==> config.mk <==
export PLATFORM = asap7
export DESIGN_NAME = uart_tx_arbiter
export DESIGN_NICKNAME = d
export VERILOG_FILES = /design/src/rtl/uart_pkg.sv /design/src/rtl/rr_arbiter.sv /design/src/rtl/uart_tx_arbiter.sv
export SDC_FILE = /design/constraint.sdc
export NUM_CORES = 1
export LEC_CHECK = 0
export BUFFER_PORTS_ARGS = -buffer_cell BUFx2_ASAP7_75t_R
export CORE_MARGIN = 1
export CORE_UTILIZATION = 43
export CORNER = BC
export CTS_CLUSTER_DIAMETER = 20
export CTS_CLUSTER_SIZE = 8
export DETAILED_ROUTE_END_ITERATION = 6
export PLACE_DENSITY_LB_ADDON = 0.15
export SYNTH_ARGS = -nofsm -noshare
export SYNTH_HDL_FRONTEND = slang
export SYNTH_HIERARCHICAL = 1
export SYNTH_MINIMUM_KEEP_SIZE = 0
export SYNTH_SLANG_ARGS = --single-unit
==> constraint.sdc <==
# times in ps, capacitances in fF
create_clock -name clk -period 630 [get_ports clk]
set_input_delay 63 -clock clk [delete_from_list [all_inputs] [get_ports clk]]
set_output_delay 63 -clock clk [all_outputs]
set_load 1 [all_outputs]
==> src/rtl/uart_pkg.sv <==
`default_nettype none
// +----------------------------------------------------------------------------+
// | Module      : uart_pkg                                                     |
// | Description : Shared UART definitions: byte width and arbiter FSM encoding |
// | Revision    : 1.0 - initial release                                        |
// +----------------------------------------------------------------------------+
package uart_pkg;

    localparam int unsigned UART_DATA_W = 8;

    localparam logic [1:0] ST_IDLE      = 2'd0;
    localparam logic [1:0] ST_LAUNCH    = 2'd1;
    localparam logic [1:0] ST_WAIT_BUSY = 2'd2;
    localparam logic [1:0] ST_WAIT_DONE = 2'd3;

    typedef enum logic [1:0] {
        ARB_IDLE      = ST_IDLE,
        ARB_LAUNCH    = ST_LAUNCH,
        ARB_WAIT_BUSY = ST_WAIT_BUSY,
        ARB_WAIT_DONE = ST_WAIT_DONE
    } arb_state_t;

endpackage
`default_nettype wire

==> src/rtl/rr_arbiter.sv <==
`default_nettype none
// +----------------------------------------------------------------------------+
// | Module      : rr_arbiter                                                   |
// | Description : Combinational round-robin pick, searching from owner+1       |
// | Revision    : 1.0 - initial release                                        |
// +----------------------------------------------------------------------------+
module rr_arbiter
    import uart_pkg::*;
#(
    parameter int N_REQ = 4,
    parameter int IDX_W = 2
) (
    input  logic [N_REQ-1:0] req,
    input  logic [IDX_W-1:0] owner,
    output logic [N_REQ-1:0] grant,
    output logic [IDX_W-1:0] grant_idx,
    output logic             grant_valid
);

    logic [IDX_W-1:0] w_cand;

    always_comb begin
        grant       = '0;
        grant_idx   = '0;
        grant_valid = 1'b0;
        w_cand      = '0;
        // Offset N_REQ wraps back to the owner itself, so it is checked last.
        for (int off = 1; off <= N_REQ; off++) begin
            w_cand = IDX_W'((int'(owner) + off) % N_REQ);
            if (!grant_valid && req[w_cand]) begin
                grant_valid   = 1'b1;
                grant[w_cand] = 1'b1;
                grant_idx     = w_cand;
            end
        end
    end

endmodule
`default_nettype wire

==> src/rtl/uart_tx_arbiter.sv <==
`default_nettype none
// +----------------------------------------------------------------------------+
// | Module      : uart_tx_arbiter                                              |
// | Description : Round-robin sharing of one UART transmitter; optional busy   |
// |               watchdog enabled by define UART_TX_ARB_TIMEOUT_EN            |
// | Revision    : 1.0 - initial release                                        |
// +----------------------------------------------------------------------------+
module uart_tx_arbiter
    import uart_pkg::*;
#(
    parameter int N_REQ       = 4,
    parameter int DATA_W      = UART_DATA_W,
    parameter int TIMEOUT_CYC = 4096,
    localparam int IDX_W      = (N_REQ > 1) ? $clog2(N_REQ) : 1
) (
    input  logic                    clk,
    input  logic                    rst_n,
    input  logic [N_REQ-1:0]        req,
    input  logic [N_REQ*DATA_W-1:0] req_data,
    output logic [N_REQ-1:0]        ack,
    output logic                    tx_trigger,
    output logic [DATA_W-1:0]       tx_data,
    input  logic                    tx_busy,
    output logic [IDX_W-1:0]        owner,
    output logic                    tx_timeout
);

    if (N_REQ < 2 || N_REQ > 8 || TIMEOUT_CYC < 2) begin : g_param_check
        $error("uart_tx_arbiter: N_REQ must be 2..8 and TIMEOUT_CYC >= 2");
    end

    arb_state_t        r_state;
    arb_state_t        w_state_next;
    logic [DATA_W-1:0] r_tx_data;
    logic [IDX_W-1:0]  r_owner;
    logic [N_REQ-1:0]  r_grant;
    logic [N_REQ-1:0]  w_grant;
    logic [IDX_W-1:0]  w_grant_idx;
    logic              w_grant_valid;
    logic              w_accept;
    logic              w_wd_expired;

    rr_arbiter #(
        .N_REQ (N_REQ),
        .IDX_W (IDX_W)
    ) u_rr_arbiter (
        .req         (req),
        .owner       (r_owner),
        .grant       (w_grant),
        .grant_idx   (w_grant_idx),
        .grant_valid (w_grant_valid)
    );

    always_ff @(posedge clk or negedge rst_n) begin
        if (!rst_n) begin
            r_state   <= ARB_IDLE;
            r_owner   <= IDX_W'(N_REQ - 1);
            r_tx_data <= '0;
            r_grant   <= '0;
        end else begin
            r_state <= w_state_next;
            if (w_accept) begin
                r_owner   <= w_grant_idx;
                r_tx_data <= req_data[int'(w_grant_idx)*DATA_W +: DATA_W];
                r_grant   <= w_grant;
            end
        end
    end

    always_comb begin
        w_state_next = r_state;
        w_accept     = 1'b0;
        tx_trigger   = 1'b0;
        ack          = '0;
        case (r_state)
            // A busy transmitter here belongs to someone else; do not launch over it.
            ARB_IDLE: begin
                if (!tx_busy && w_grant_valid) begin
                    w_accept     = 1'b1;
                    w_state_next = ARB_LAUNCH;
                end
            end
            ARB_LAUNCH: begin
                tx_trigger   = 1'b1;
                ack          = r_grant;
                w_state_next = ARB_WAIT_BUSY;
            end
            ARB_WAIT_BUSY: begin
                if (tx_busy)
                    w_state_next = ARB_WAIT_DONE;
                else if (w_wd_expired)
                    w_state_next = ARB_IDLE;
            end
            ARB_WAIT_DONE: begin
                if (!tx_busy || w_wd_expired)
                    w_state_next = ARB_IDLE;
            end
            default: w_state_next = ARB_IDLE;
        endcase
    end

`ifdef UART_TX_ARB_TIMEOUT_EN
    localparam int WD_W = $clog2(TIMEOUT_CYC + 1);
    localparam logic [WD_W-1:0] c_wd_last = WD_W'(TIMEOUT_CYC - 1);

    logic [WD_W-1:0] r_wd_cnt;
    logic            r_tx_timeout;
    logic            w_waiting;
    logic            w_timeout;

    assign w_waiting    = (r_state == ARB_WAIT_BUSY) || (r_state == ARB_WAIT_DONE);
    assign w_wd_expired = w_waiting && (r_wd_cnt == c_wd_last);
    // Only flag a timeout when the normal busy handshake is not completing this cycle.
    assign w_timeout    = w_wd_expired &&
                          (((r_state == ARB_WAIT_BUSY) && !tx_busy) ||
                           ((r_state == ARB_WAIT_DONE) &&  tx_busy));

    always_ff @(posedge clk or negedge rst_n) begin
        if (!rst_n) begin
            r_wd_cnt     <= '0;
            r_tx_timeout <= 1'b0;
        end else begin
            r_tx_timeout <= w_timeout;
            if (w_state_next != r_state)
                r_wd_cnt <= '0;
            else if (w_waiting)
                r_wd_cnt <= r_wd_cnt + WD_W'(1);
        end
    end

    assign tx_timeout = r_tx_timeout;
`else
    assign w_wd_expired = 1'b0;
    assign tx_timeout   = 1'b0;
`endif

    assign tx_data = r_tx_data;
    assign owner   = r_owner;

endmodule
`default_nettype wire

Word-level counts from Yosys, hierarchy flattened --
Cells that the tools add are included.
Operators by class: reduce and logical (&&, ||, !) cells 14, equality and inequality tests 6, add/subtract/negate cells 4, shifts and indexed selects 1, mux-type cells 36, magnitude comparators 8, bitwise operators 3
Operator list (count):
- $shiftx A32 B6 Y8 | 1
- $mux W4 | 5
- $mux W1 | 15
- $mux W2 | 7
- $lt A2 B3 Y1 const B | 4
- $or A4 B4 Y4 | 3
- $bmux W1 S2 | 4
- $demux W1 S2 | 4
- $ge A2 B1 Y1 const B | 4
- $logic_and A1 B1 Y1 | 8
- $pmux W2 S4 | 1
- $ne A2 B2 Y1 const B | 3
- $add A2 B1 Y2 const B | 2
- $add A2 B2 Y2 const B | 2
- $eq A2 B2 Y1 const B | 2
- $logic_not A1 Y1 | 4
- $reduce_and A3 Y1 | 1
- $eq A2 B1 Y1 const B | 1
- $logic_not A2 Y1 | 1
Word-level totals: output and inout port bits 16, word-level logic and storage cells 76, register bits after elaboration 16

Depth between registers and ports, before layout --
Gate-level depths: netlist (run 1).
word-level depth 16, gate-level depth with buffers 10

Hierarchy --
The synthesis (run 1) kept the hierarchy.
Modules (own cells, without submodules):
- uart_tx_arbiter | seq. area each 6.065 µm², instances 1, cells an instance 120, area each 19.362 µm²
- rr_arbiter | seq. area each 0.000 µm², instances 1, cells an instance 33, area each 3.324 µm²

Worst setup path after synthesis (run 1) --
No wires, ideal clock.
path type input -> register, start point input req[1], end point register r_tx_data[6], in the netlist tx_data[6], data required time 615.3 ps, stages 8, library setup time 14.7 ps, slack 408.0 ps, buffers on the path 2, data arrival time 207.2 ps, cell sequence BUFx6f OAI21x1 AO21x1 OA211x2 BUFx2 INVx2 AO211x2 AO31x2
On the way: elaborated cells on any way between the ends 26
RTL lines:
- from (decl) | RTL line uart_tx_arbiter.sv:18 | input logic [N_REQ-1:0] req,
- $bmux W1 S2 | RTL line rr_arbiter.sv:30 | if (!grant_valid && req[w_cand]) begin
- $mux W1 (not written as such) | RTL line rr_arbiter.sv:30
- $mux W1 | RTL line rr_arbiter.sv:30
- $logic_not A1 Y1 | RTL line rr_arbiter.sv:30
- $logic_and A1 B1 Y1 | RTL line rr_arbiter.sv:30
- $mux W1 | RTL line rr_arbiter.sv:30
- $logic_not A1 Y1 | RTL line rr_arbiter.sv:30
- $logic_and A1 B1 Y1 | RTL line rr_arbiter.sv:30
- $mux W1 | RTL line rr_arbiter.sv:30
- $logic_not A1 Y1 | RTL line rr_arbiter.sv:30
- $logic_and A1 B1 Y1 | RTL line rr_arbiter.sv:30
- $mux W2 (*) | RTL line rr_arbiter.sv:30
- net w_grant_idx[1] | RTL line uart_tx_arbiter.sv:38 | logic [IDX_W-1:0] w_grant_idx;
- $shiftx A32 B6 Y8 (*) | RTL line uart_tx_arbiter.sv:64 | r_tx_data <= req_data[int'(w_grant_idx)*DATA_W +: DATA_W];
- to (signal assigned) | RTL line uart_tx_arbiter.sv:64
- to (decl) | RTL line uart_tx_arbiter.sv:34 | logic [DATA_W-1:0] r_tx_data;
Mark *: on every way through the listed nets, which the timed path passes. The rest lies on a longest branch. The select of a mux whose other input is x is not followed. A chain may end at the register's enable or synchronous reset.

Worst setup path in the final report (run 1) --
start point register r_owner[0], in the netlist owner[0], end point register r_tx_data[1], in the netlist tx_data[1]
On the way: elaborated cells on any way between the ends 30
RTL lines:
- from (decl) | RTL line uart_tx_arbiter.sv:35 | logic [IDX_W-1:0] r_owner;
- from (signal assigned) | RTL line uart_tx_arbiter.sv:57 | r_owner <= IDX_W'(N_REQ - 1);
- from (signal assigned) | RTL line uart_tx_arbiter.sv:63 | r_owner <= w_grant_idx;
- $add A2 B1 Y2 | RTL line rr_arbiter.sv:29 | w_cand = IDX_W'((int'(owner) + off) % N_REQ);
- $bmux W1 S2 | RTL line rr_arbiter.sv:30
- $mux W1 (not written as such) | RTL line rr_arbiter.sv:30
- $mux W1 | RTL line rr_arbiter.sv:30
- $logic_not A1 Y1 | RTL line rr_arbiter.sv:30
- $logic_and A1 B1 Y1 | RTL line rr_arbiter.sv:30
- $mux W1 | RTL line rr_arbiter.sv:30
- $logic_not A1 Y1 | RTL line rr_arbiter.sv:30
- $logic_and A1 B1 Y1 | RTL line rr_arbiter.sv:30
- $mux W1 | RTL line rr_arbiter.sv:30
- $logic_not A1 Y1 | RTL line rr_arbiter.sv:30
- $logic_and A1 B1 Y1 | RTL line rr_arbiter.sv:30
- $mux W2 (*) | RTL line rr_arbiter.sv:30
- net w_grant_idx[0] | RTL line uart_tx_arbiter.sv:38
- $shiftx A32 B6 Y8 (*) | RTL line uart_tx_arbiter.sv:64
Marked as above.

==> flow_summary.yaml, run 1 <==
floorplan:
  core_box_area_um2: 50.80
  std_cell_rows: 26
  floorplan.die_area_um2: 85.80
  die-height_um: 9.263
  initial_utilization_pct: 44.66
  dieWidth_um: 9.263
  boundaryPins: 55
critical_path:
  worst_path_most_repeated_cell: "INVx1_ASAP7_75t_R"
  buffers_and_inverters_on_the_worst_path: 3
  worst_ep_arrival_time_ps: 274
  critical_path_class: "reg -> reg"
  worst_path_cell_chain: "INVx1 > INVx1 > AO221x1 > AO21x1 > INVx4 > AO211x2 > AO31x2"
  endpoint_kind: "flop"
  critPathTopFamily: "compound AO/OA/AOI/OAI gates"
  cp-start-kind: "flop"
  worst_path_max_delay_cell: "AO21x1_ASAP7_75t_R"
  crit_path_max_incr_delay_ps: 47
  critPathRequiredTime_ps: 649
  crit_path_max_fanout: 18
power_and_ir_drop:
  overall_power_after_layout_uw: 285.4
  p_leak_nw: 12.11
  max-vdd-ir-drop_uv: 1547
  power_density_nw_per_um2: 10460
clocking:
  clock_sink_count: 16
  holdBufCountCts: 0
  tritoncts_buffers: 3
  clock_path_buffers: 2
  tritoncts: "built"
  post-cts-setup-buffer-count: 0
  cts_resized: 0
  worst_setup_hold_path_clk_slew_ps: 20
  clk_latency_ps: 31
  cts_root_buffer: "BUFx2_ASAP7_75t_R"
  htree_levels: 1
flow_run:
  drv_cap: 0
synthesis:
  synthCells: 153
  synth_sequential_area_ratio_pct: 26.74
  yosysUniqueCellTypes: 28
  mean_cell_area_of_the_mapped_netlist_um2: 0.1483
  number_of_register_bits_inferred_by_synthesis: 16
  yosysWarnings: 33
  synth.cell_area_um2: 22.69
sta:
  finalHoldViolations: 0
  relSlewSlack_pct: 71.10
  fmax_mhz: 3929
  final.period_utilization_pct: 40.40
  finalCriticalPeriod_ps: 254.5
  timing_worst_slew_pin_value_ps: 92.49
  fin_skew_ps: 1.046
  timing_max_transition_violations_final: 0
  hold_slack_ps: 34.99
  setup_repair_after_global_routing_missed_its_margin: "false"
  setup-violations-final: 0
  setup_tns_after_final_layout_ps: 0
final_layout:
  fillerInstances: 282
  layout.nets: 251
  area_growth_syn_to_layout_pct: 20.31
  final-seq-area_um2: 6.065
  layout_common_cells: "BUFx2_ASAP7_75t_R, INVx1_ASAP7_75t_R, AND2x2_ASAP7_75t_R"
  layout_commonest_cell: "BUFx2_ASAP7_75t_R"
  layout.cells.non_filler: 262
  fraction_of_final_layout_cells_with_drive_strength_greater_than_1_pct: 62.38
  antennaDiodeCount: 0
  layout.core_utilization_pct: 53.73
  multiInputGateArea_um2: 13.50
place:
  port_buffers: 53
  placedCellCount: 259
  place.gp.congestion: 0.5117
  hpwl_um: 367.4
detailed_routing:
  route.layer.m2.wl_um: 176
  drc: 0
  drt_iter0_markers: 8
  wire_per_inst_um: 1.760
  routed_wl_um: 461
  vias_per_cell: 6.214
  drt_pass1_iterations: 2
  m3RoutedLength_um: 221
  m4_length_um: 36
  routed-via-count: 1628
  count_of_antenna_violating_nets_left_after_detailed_routing: 0
global_routing:
  grt_first_pass_wirelength_um: 752
  grt_pass1_vias: 1629
  grt.total_usage_pct: 6.765
  grt_start_max_net_pins: 19
  grt_remaining_overflow: 0
outcome:
  result_of_the_run: "completed"
hold_path:
  hold_removal_path_class: "in -> async"
==> cell usage after synthesis (all sizes together) <==
| library cell | count | area, um^2 |
|---|---|---|
| INV | 29 | 1.385 |
| AND2 | 18 | 1.575 |
| AO211 | 16 | 3.732 |
| DFFASRHQN | 16 | 6.065 |
| BUF | 14 | 1.648 |
| OA31 | 10 | 2.187 |
| AO31 | 8 | 1.866 |
| OA21 | 8 | 0.8165 |
| OR4 | 7 | 0.7144 |
| OA211 | 6 | 0.6998 |
| AND3 | 4 | 0.3499 |
| AO21 | 4 | 0.3499 |
| NAND2 | 3 | 0.3208 |
| OR3 | 3 | 0.2770 |
| AO221 | 2 | 0.2916 |
| AND4 | 1 | 0.1166 |
| NOR2 | 1 | 0.08748 |
| OAI21 | 1 | 0.1166 |
| TIEHI | 1 | 0.04374 |
| TIELO | 1 | 0.04374 |
==> power by group <==
group / internal (mW) / leakage [nW] / switching, mW
Combinational: 0.0995 / 10.1 / 0.0921
Clock: 0.00650 / 0.130 / 0.0114
Sequential: 0.0657 / 1.88 / 0.0101
==> logic make-up after synthesis <==
family,share of synthesized area (%)
compound gates,44.34
buf+inv,13.37
simple gates,15.17
flops,26.74
other cells,0.3856
==> per-stage QoR <==
| step | setup slack (ps) | cell area (um^2) |
|---|---|---|
| 2_1_floorplan | 408.0 | 23.34 |
| 3_5_place_dp | 363.4 | 27.08 |
| 4_1_cts | 377.8 | 27.29 |
| 5_1_grt | 366.6 | 27.29 |
| 3_3_place_gp | 367.6 | 27.08 |
| 6_report | 375.5 | 27.29 |
==> worst paths after layout <==
path                            start    endpoint  slack (ps)  cells after the start
setup reg to reg             owner[0]  tx_data[1]         375                      7
min in group clk           r_grant[1]  r_grant[1]          49                      2
hold / removal                  rst_n  tx_data[6]          35                      1
max in group asynchronous       rst_n    owner[1]         564                      1
setup / recovery             owner[0]  tx_data[1]         375                      7
hold reg to reg            r_grant[1]  r_grant[1]          49                      2
==> cell type report <==
class / instances / share of cell area [%]
timing repair buffer: 53 / 14.16
multi-input combinational: 92 / 49.47
clock buffer: 3 / 0.8013
sequential: 16 / 22.22
tie: 17 / 2.724
tap: 52 / 5.556
inverter: 29 / 5.075
==> flip-flops by register name (all words and copies together) (netlist names) <==
name and cells:
owner 2, r_state 2, tx_data 8, r_grant 4
==> layer usage <==
| layer | part of all wire, % | vias to the layer above | global-route usage [%] |
|---|---|---|---|
| M7 | 0 | - | 0 |
| M6 | 0 | 0 | 0 |
| M5 | 5.6 | 0 | 3.304 |
| M4 | 7.8 | 34 | 1.936 |
| M3 | 48 | 96 | 12.99 |
| M2 | 38 | 865 | 14.88 |
| M1 | - | 633 | - |
Note: power is estimated with default switching activity, not from simulation.
==> inputs of run 2 (changes only) <==
==> constraint.sdc (replaced) <==
# times in ps, capacitances in fF
create_clock -name clk -period 212 [get_ports clk]
set_input_delay 21.2 -clock clk [delete_from_list [all_inputs] [get_ports clk]]
set_output_delay 21.2 -clock clk [all_outputs]
set_load 1 [all_outputs]
==> flow_summary.yaml, run 2 (same netlist as run 1, synthesis figures left out) <==
place:
  place.gp.congestion: 0.5078
  port_buffers: 53
  hpwl_um: 372.4
  placement.cell_area_um2: 27.69
global_routing:
  grt_first_pass_wirelength_um: 724
  grt_pass1_vias: 1616
  grt_remaining_overflow: 0
  grt_start_max_net_pins: 18
  grt.total_usage_pct: 6.565
final_layout:
  final-seq-area_um2: 6.065
  layout.nets: 258
  fillerInstances: 278
  area_growth_syn_to_layout_pct: 23.33
  multiInputGateArea_um2: 13.50
  layout_common_cells: "BUFx2_ASAP7_75t_R, INVx1_ASAP7_75t_R, AND2x2_ASAP7_75t_R"
  final_area_um2: 27.98
  layout_commonest_cell: "BUFx2_ASAP7_75t_R"
  antennaDiodeCount: 0
  largest_register_ffs: 8
  fraction_of_final_layout_cells_with_drive_strength_greater_than_1_pct: 64.06
clocking:
  worst_setup_hold_path_clk_slew_ps: 21
  clk_latency_ps: 32
  post-cts-setup-buffer-count: 0
  clock_sink_count: 16
  tritoncts_buffers: 3
  cts_root_buffer: "BUFx2_ASAP7_75t_R"
  tritoncts: "built"
  htree_levels: 1
  clock_path_buffers: 2
sta:
  fin_skew_ps: 1.903
  setup-violations-final: 0
  timing_worst_slew_pin_value_ps: 63.34
  fmax_mhz: 4931
  setup_repair_after_global_routing_missed_its_margin: "false"
  setup_tns_after_final_layout_ps: 0
  relSlewSlack_pct: 80.21
  timing_max_transition_violations_final: 0
  finalHoldViolations: 0
  final.period_utilization_pct: 95.66
  finalCriticalPeriod_ps: 202.8
critical_path:
  cp_num_cells: 8
  cp-start-kind: "flop"
  crit_path_max_fanout: 8
  worstReg2RegEnd: "tx_data[6]"
  critPathRequiredTime_ps: 232
  endpoint_kind: "flop"
  worst_ep_arrival_time_ps: 223
  critPathTopFamily: "compound AO/OA/AOI/OAI gates"
  worst_path_max_delay_cell: "DFFASRHQNx1_ASAP7_75t_R"
  buffers_and_inverters_on_the_worst_path: 3
  r2r_slack_ps: 9
  reg2regPathDepth: 8
  regToRegStartpoint: "owner[1]"
  worst_path_cell_chain: "INVx1 > BUFx3 > OAI21x1 > AO21x1 > OA211x2 > INVx3 > AO211x2 > AO31x2"
  crit_path_max_incr_delay_ps: 42
  critical_path_class: "reg -> reg"
detailed_routing:
  route.layer.m2.wl_um: 174
  drc: 0
  routed_wl_um: 454
  vias_per_cell: 6.045
  routed-via-count: 1626
  highest-signal-layer: "M5"
  count_of_antenna_violating_nets_left_after_detailed_routing: 0
  drt_pass1_iterations: 2
  drt_iter0_markers: 26
  wire_per_inst_um: 1.688
  m3RoutedLength_um: 209
  m4_length_um: 34
floorplan:
  die-height_um: 9.263
  initial_utilization_pct: 44.66
  dieWidth_um: 9.263
  boundaryPins: 55
  std_cell_rows: 26
  core_box_area_um2: 50.80
  floorplan.die_area_um2: 85.80
power_and_ir_drop:
  intPower_uw: 529.6
  p_sw_uw: 348.8
  power.combinational.fraction_pct: 67.9
  power_density_nw_per_um2: 31400
  relative_contribution_of_sequential_cells_to_total_power_pct: 25.8
  share_clk_of_total_power_pct: 6.3
  p_leak_nw: 12.74
  switching_share_pct: 39.71
  max-vdd-ir-drop_uv: 6090
hold_path:
  hold_removal_path_class: "in -> async"
flow_run:
  drv_cap: 0
outcome:
  result_of_the_run: "completed"
## run 2: cell count changes in the layout (fill, tap and decap cells not counted), sizes merged
cell  previous run  this run
BUF             56        63
## run 2: worst reg2reg max path: stages, from the launching register on
cell                     delay, ps
DFFASRHQNx1_ASAP7_75t_R         42
INVx1_ASAP7_75t_R               18
BUFx3_ASAP7_75t_R               22
OAI21x1_ASAP7_75t_R             10
AO21x1_ASAP7_75t_R              16
OA211x2_ASAP7_75t_R             30
INVx3_ASAP7_75t_R               14
AO211x2_ASAP7_75t_R             23
AO31x2_ASAP7_75t_R              15
## run 2: metrics by stage
| stage | power, mW | setup WS (ps) | hold slack (ps) | utilization [%] | cells |
|---|---|---|---|---|---|
| finish | 0.8785 | 9.198 | 3.467 | 55.08 | 269 |
| global placement | 0.8211 | 14.75 | 28.21 | 54.51 | 265 |
| CTS | 0.8832 | 9.154 | 5.008 | 55.08 | 269 |
| detailed placement | 0.8292 | 12.46 | 28.65 | 54.51 | 265 |
| global route | 0.9103 | 2.081 | 4.544 | 55.08 | 269 |
| floorplan | 0.7515 | 0.8921 | -4.592 | - | 168 |
## run 2: per-layer routing
metal	vias to the layer above	GRT usage, %
M7	-	0
M6	0	0
M5	0	3.994
M4	35	2.172
M3	88	12.34
M2	856	13.80
M1	647	-
## run 2: worst max path at each step
| stage | startpoint | endpoint | slack, ps |
|---|---|---|---|
| 3_5_place_dp | owner[1] | owner[1] | 12 |
| 2_1_floorplan | owner[1] | tx_data[4] | 0.9 |
| 6_report | owner[1] | tx_data[6] | 9 |
| 3_3_place_gp | owner[0] | tx_data[3] | 15 |
| 4_1_cts | owner[1] | tx_data[6] | 9 |
| 5_1_grt | owner[1] | tx_data[6] | 2 |
## run 2: area by class of cell
type / instances / area share [%]
multi-input combinational: 92 / 48.25
sequential: 16 / 21.68
timing repair buffer: 60 / 16.15
tap: 52 / 5.419
inverter: 29 / 5.055
tie: 17 / 2.658
clock buffer: 3 / 0.7817
## run 2: power groups by stage
stage,clock network [mW],registers [mW],logic [mW]
after detailed placement,0,0.231,0.598
after floorplan,0,0.218,0.533
after CTS,0.0556,0.227,0.601
after global placement,0,0.230,0.591
after global routing,0.0589,0.230,0.622
final,0.0557,0.227,0.596
## run 2: repair_timing
| item | 4_1_cts | 5_1_grt |
|---|---|---|
| endpoints found under the hold margin | 14 | 0 |
| hold buffers | 1 | 0 |
| resized for setup | 0 | 0 |
==> inputs of run 3 (changes only) <==
--- a/config.mk
+++ b/config.mk
@@ -6,6 +6,7 @@
 export NUM_CORES = 1
 export LEC_CHECK = 0
 export BUFFER_PORTS_ARGS = -buffer_cell BUFx2_ASAP7_75t_R
+export CORE_ASPECT_RATIO = 0.6
 export CORE_MARGIN = 1
 export CORE_UTILIZATION = 43
 export CORNER = BC
==> flow_summary.yaml, run 3 (same netlist as run 1, synthesis figures left out) <==
floorplan:
  die-height_um: 7.626
  boundaryPins: 55
  core_box_area_um2: 50.45
  initial_utilization_pct: 44.97
  dieWidth_um: 11.38
  std_cell_rows: 20
  floorplan.die_area_um2: 86.76
detailed_routing:
  drt_pass1_iterations: 3
  wire_per_inst_um: 1.797
  count_of_antenna_violating_nets_left_after_detailed_routing: 0
  vias_per_cell: 6.426
  m3RoutedLength_um: 191
  drt_iter0_markers: 44
  routed_wl_um: 460
  drc: 0
  route.layer.m2.wl_um: 192
  m4_length_um: 44
  routed-via-count: 1645
final_layout:
  fillerInstances: 281
  fraction_of_final_layout_cells_with_drive_strength_greater_than_1_pct: 64.35
  antennaDiodeCount: 0
  final-seq-area_um2: 6.065
  layout_commonest_cell: "BUFx2_ASAP7_75t_R"
  area_growth_syn_to_layout_pct: 21.47
  final_area_um2: 27.56
  layout_common_cells: "BUFx2_ASAP7_75t_R, INVx1_ASAP7_75t_R, AND2x2_ASAP7_75t_R"
  largest_register_ffs: 8
  layout.cells.non_filler: 256
  layout.core_utilization_pct: 54.62
  layout.nets: 257
  multiInputGateArea_um2: 13.50
critical_path:
  worstReg2RegEnd: "tx_data[1]"
  reg2regPathDepth: 7
  worst_ep_arrival_time_ps: 220
  endpoint_kind: "flop"
  r2r_slack_ps: 12
  critical_path_class: "reg -> reg"
  regToRegStartpoint: "owner[1]"
  cp-start-kind: "flop"
  crit_path_max_fanout: 16
  critPathRequiredTime_ps: 232
power_and_ir_drop:
  power.combinational.fraction_pct: 67.8
  p_sw_uw: 348.0
  share_clk_of_total_power_pct: 6.2
  power_density_nw_per_um2: 31690
  max-vdd-ir-drop_uv: 9164
  p_leak_nw: 12.68
  overall_power_after_layout_uw: 873.4
  intPower_uw: 525.4
  switching_share_pct: 39.85
  relative_contribution_of_sequential_cells_to_total_power_pct: 26.0
outcome:
  result_of_the_run: "completed"
sta:
  fin_skew_ps: 1.584
  relSlewSlack_pct: 80.27
  timing_max_transition_violations_final: 0
  setup_tns_after_final_layout_ps: 0
  timing_worst_slew_pin_value_ps: 63.13
  fmax_mhz: 4999
  layout_setup_ws_ps: 11.95
  setup-violations-final: 0
  hold_slack_ps: 4.181
  setup_repair_after_global_routing_missed_its_margin: "false"
  final.period_utilization_pct: 94.36
  finalHoldViolations: 0
  finalCriticalPeriod_ps: 200.0
clocking:
  tritoncts: "built"
  tritoncts_buffers: 3
  clk_latency_ps: 32
  clock_path_buffers: 2
  worst_setup_hold_path_clk_slew_ps: 20
  cts_root_buffer: "BUFx2_ASAP7_75t_R"
  htree_levels: 1
  clock_sink_count: 16
place:
  port_buffers: 53
  place.gp.congestion: 0.5575
  placedCellCount: 252
  placement.setup.worst_slack_ps: 7.589
  hpwl_um: 367
  placement.cell_area_um2: 27.25
flow_run:
  drv_cap: 0
global_routing:
  grt_start_max_net_pins: 18
  grt_remaining_overflow: 0
  grt_first_pass_wirelength_um: 733
  grt_pass1_vias: 1549
  grt.total_usage_pct: 6.661
hold_path:
  hold_removal_path_class: "in -> async"
[run 3: cell types whose count changed in the layout (fill, tap and decap cells not counted), sizes merged]
cell / before / now
BUF: 63 / 62
[run 3: layout make-up]
| class | instances | area share, % |
|---|---|---|
| multi-input cells | 92 | 48.99 |
| flip-flops and latches | 16 | 22.01 |
| repair buffers | 59 | 16.08 |
| inverters | 29 | 5.185 |
| well taps | 40 | 4.233 |
| tie cells | 17 | 2.698 |
| clock buffers | 3 | 0.7937 |
[run 3: power by group through the flow]
stage	Sequential (mW)	Clock (mW)	Combinational, mW
finish	0.227	0.0543	0.592
CTS	0.226	0.0551	0.596
detailed placement	0.230	0	0.593
global route	0.230	0.0587	0.616
global placement	0.229	0	0.589
floorplan	0.218	0	0.533
[run 3: critical path: stages (launching register included)]
cell and delay [ps]:
DFFASRHQNx1_ASAP7_75t_R 44, INVx2_ASAP7_75t_R 19, INVx2_ASAP7_75t_R 9, AO221x1_ASAP7_75t_R 22, AO21x1_ASAP7_75t_R 23, INVx4_ASAP7_75t_R 20, AO211x2_ASAP7_75t_R 30, AO31x2_ASAP7_75t_R 16
[run 3: per-layer routing]
layer / GRT usage, % / vias up / part of all wire (%)
M6: 0 / 0 / 0
M1: - / 645 / -
M5: 3.511 / 0 / 7.0
M4: 2.134 / 38 / 9.6
M3: 11.43 / 100 / 42
M7: 0 / - / 0
M2: 15.98 / 862 / 42
[run 3: worst max-delay path by stage]
stage	startpoint	to	slack, ps
floorplan	owner[1]	tx_data[4]	0.9
global placement	owner[1]	tx_data[3]	10
detailed placement	owner[1]	tx_data[1]	8
CTS	owner[1]	tx_data[1]	4
global route	owner[1]	tx_data[1]	9
finish	owner[1]	tx_data[1]	12
[run 3: what timing repair did]
action	in CTS	in global routing
setup buffers	0	0
gates resized for setup	0	1
endpoints found under the setup margin	0	7
endpoints found under the hold margin	16	0
hold buffers	1	0
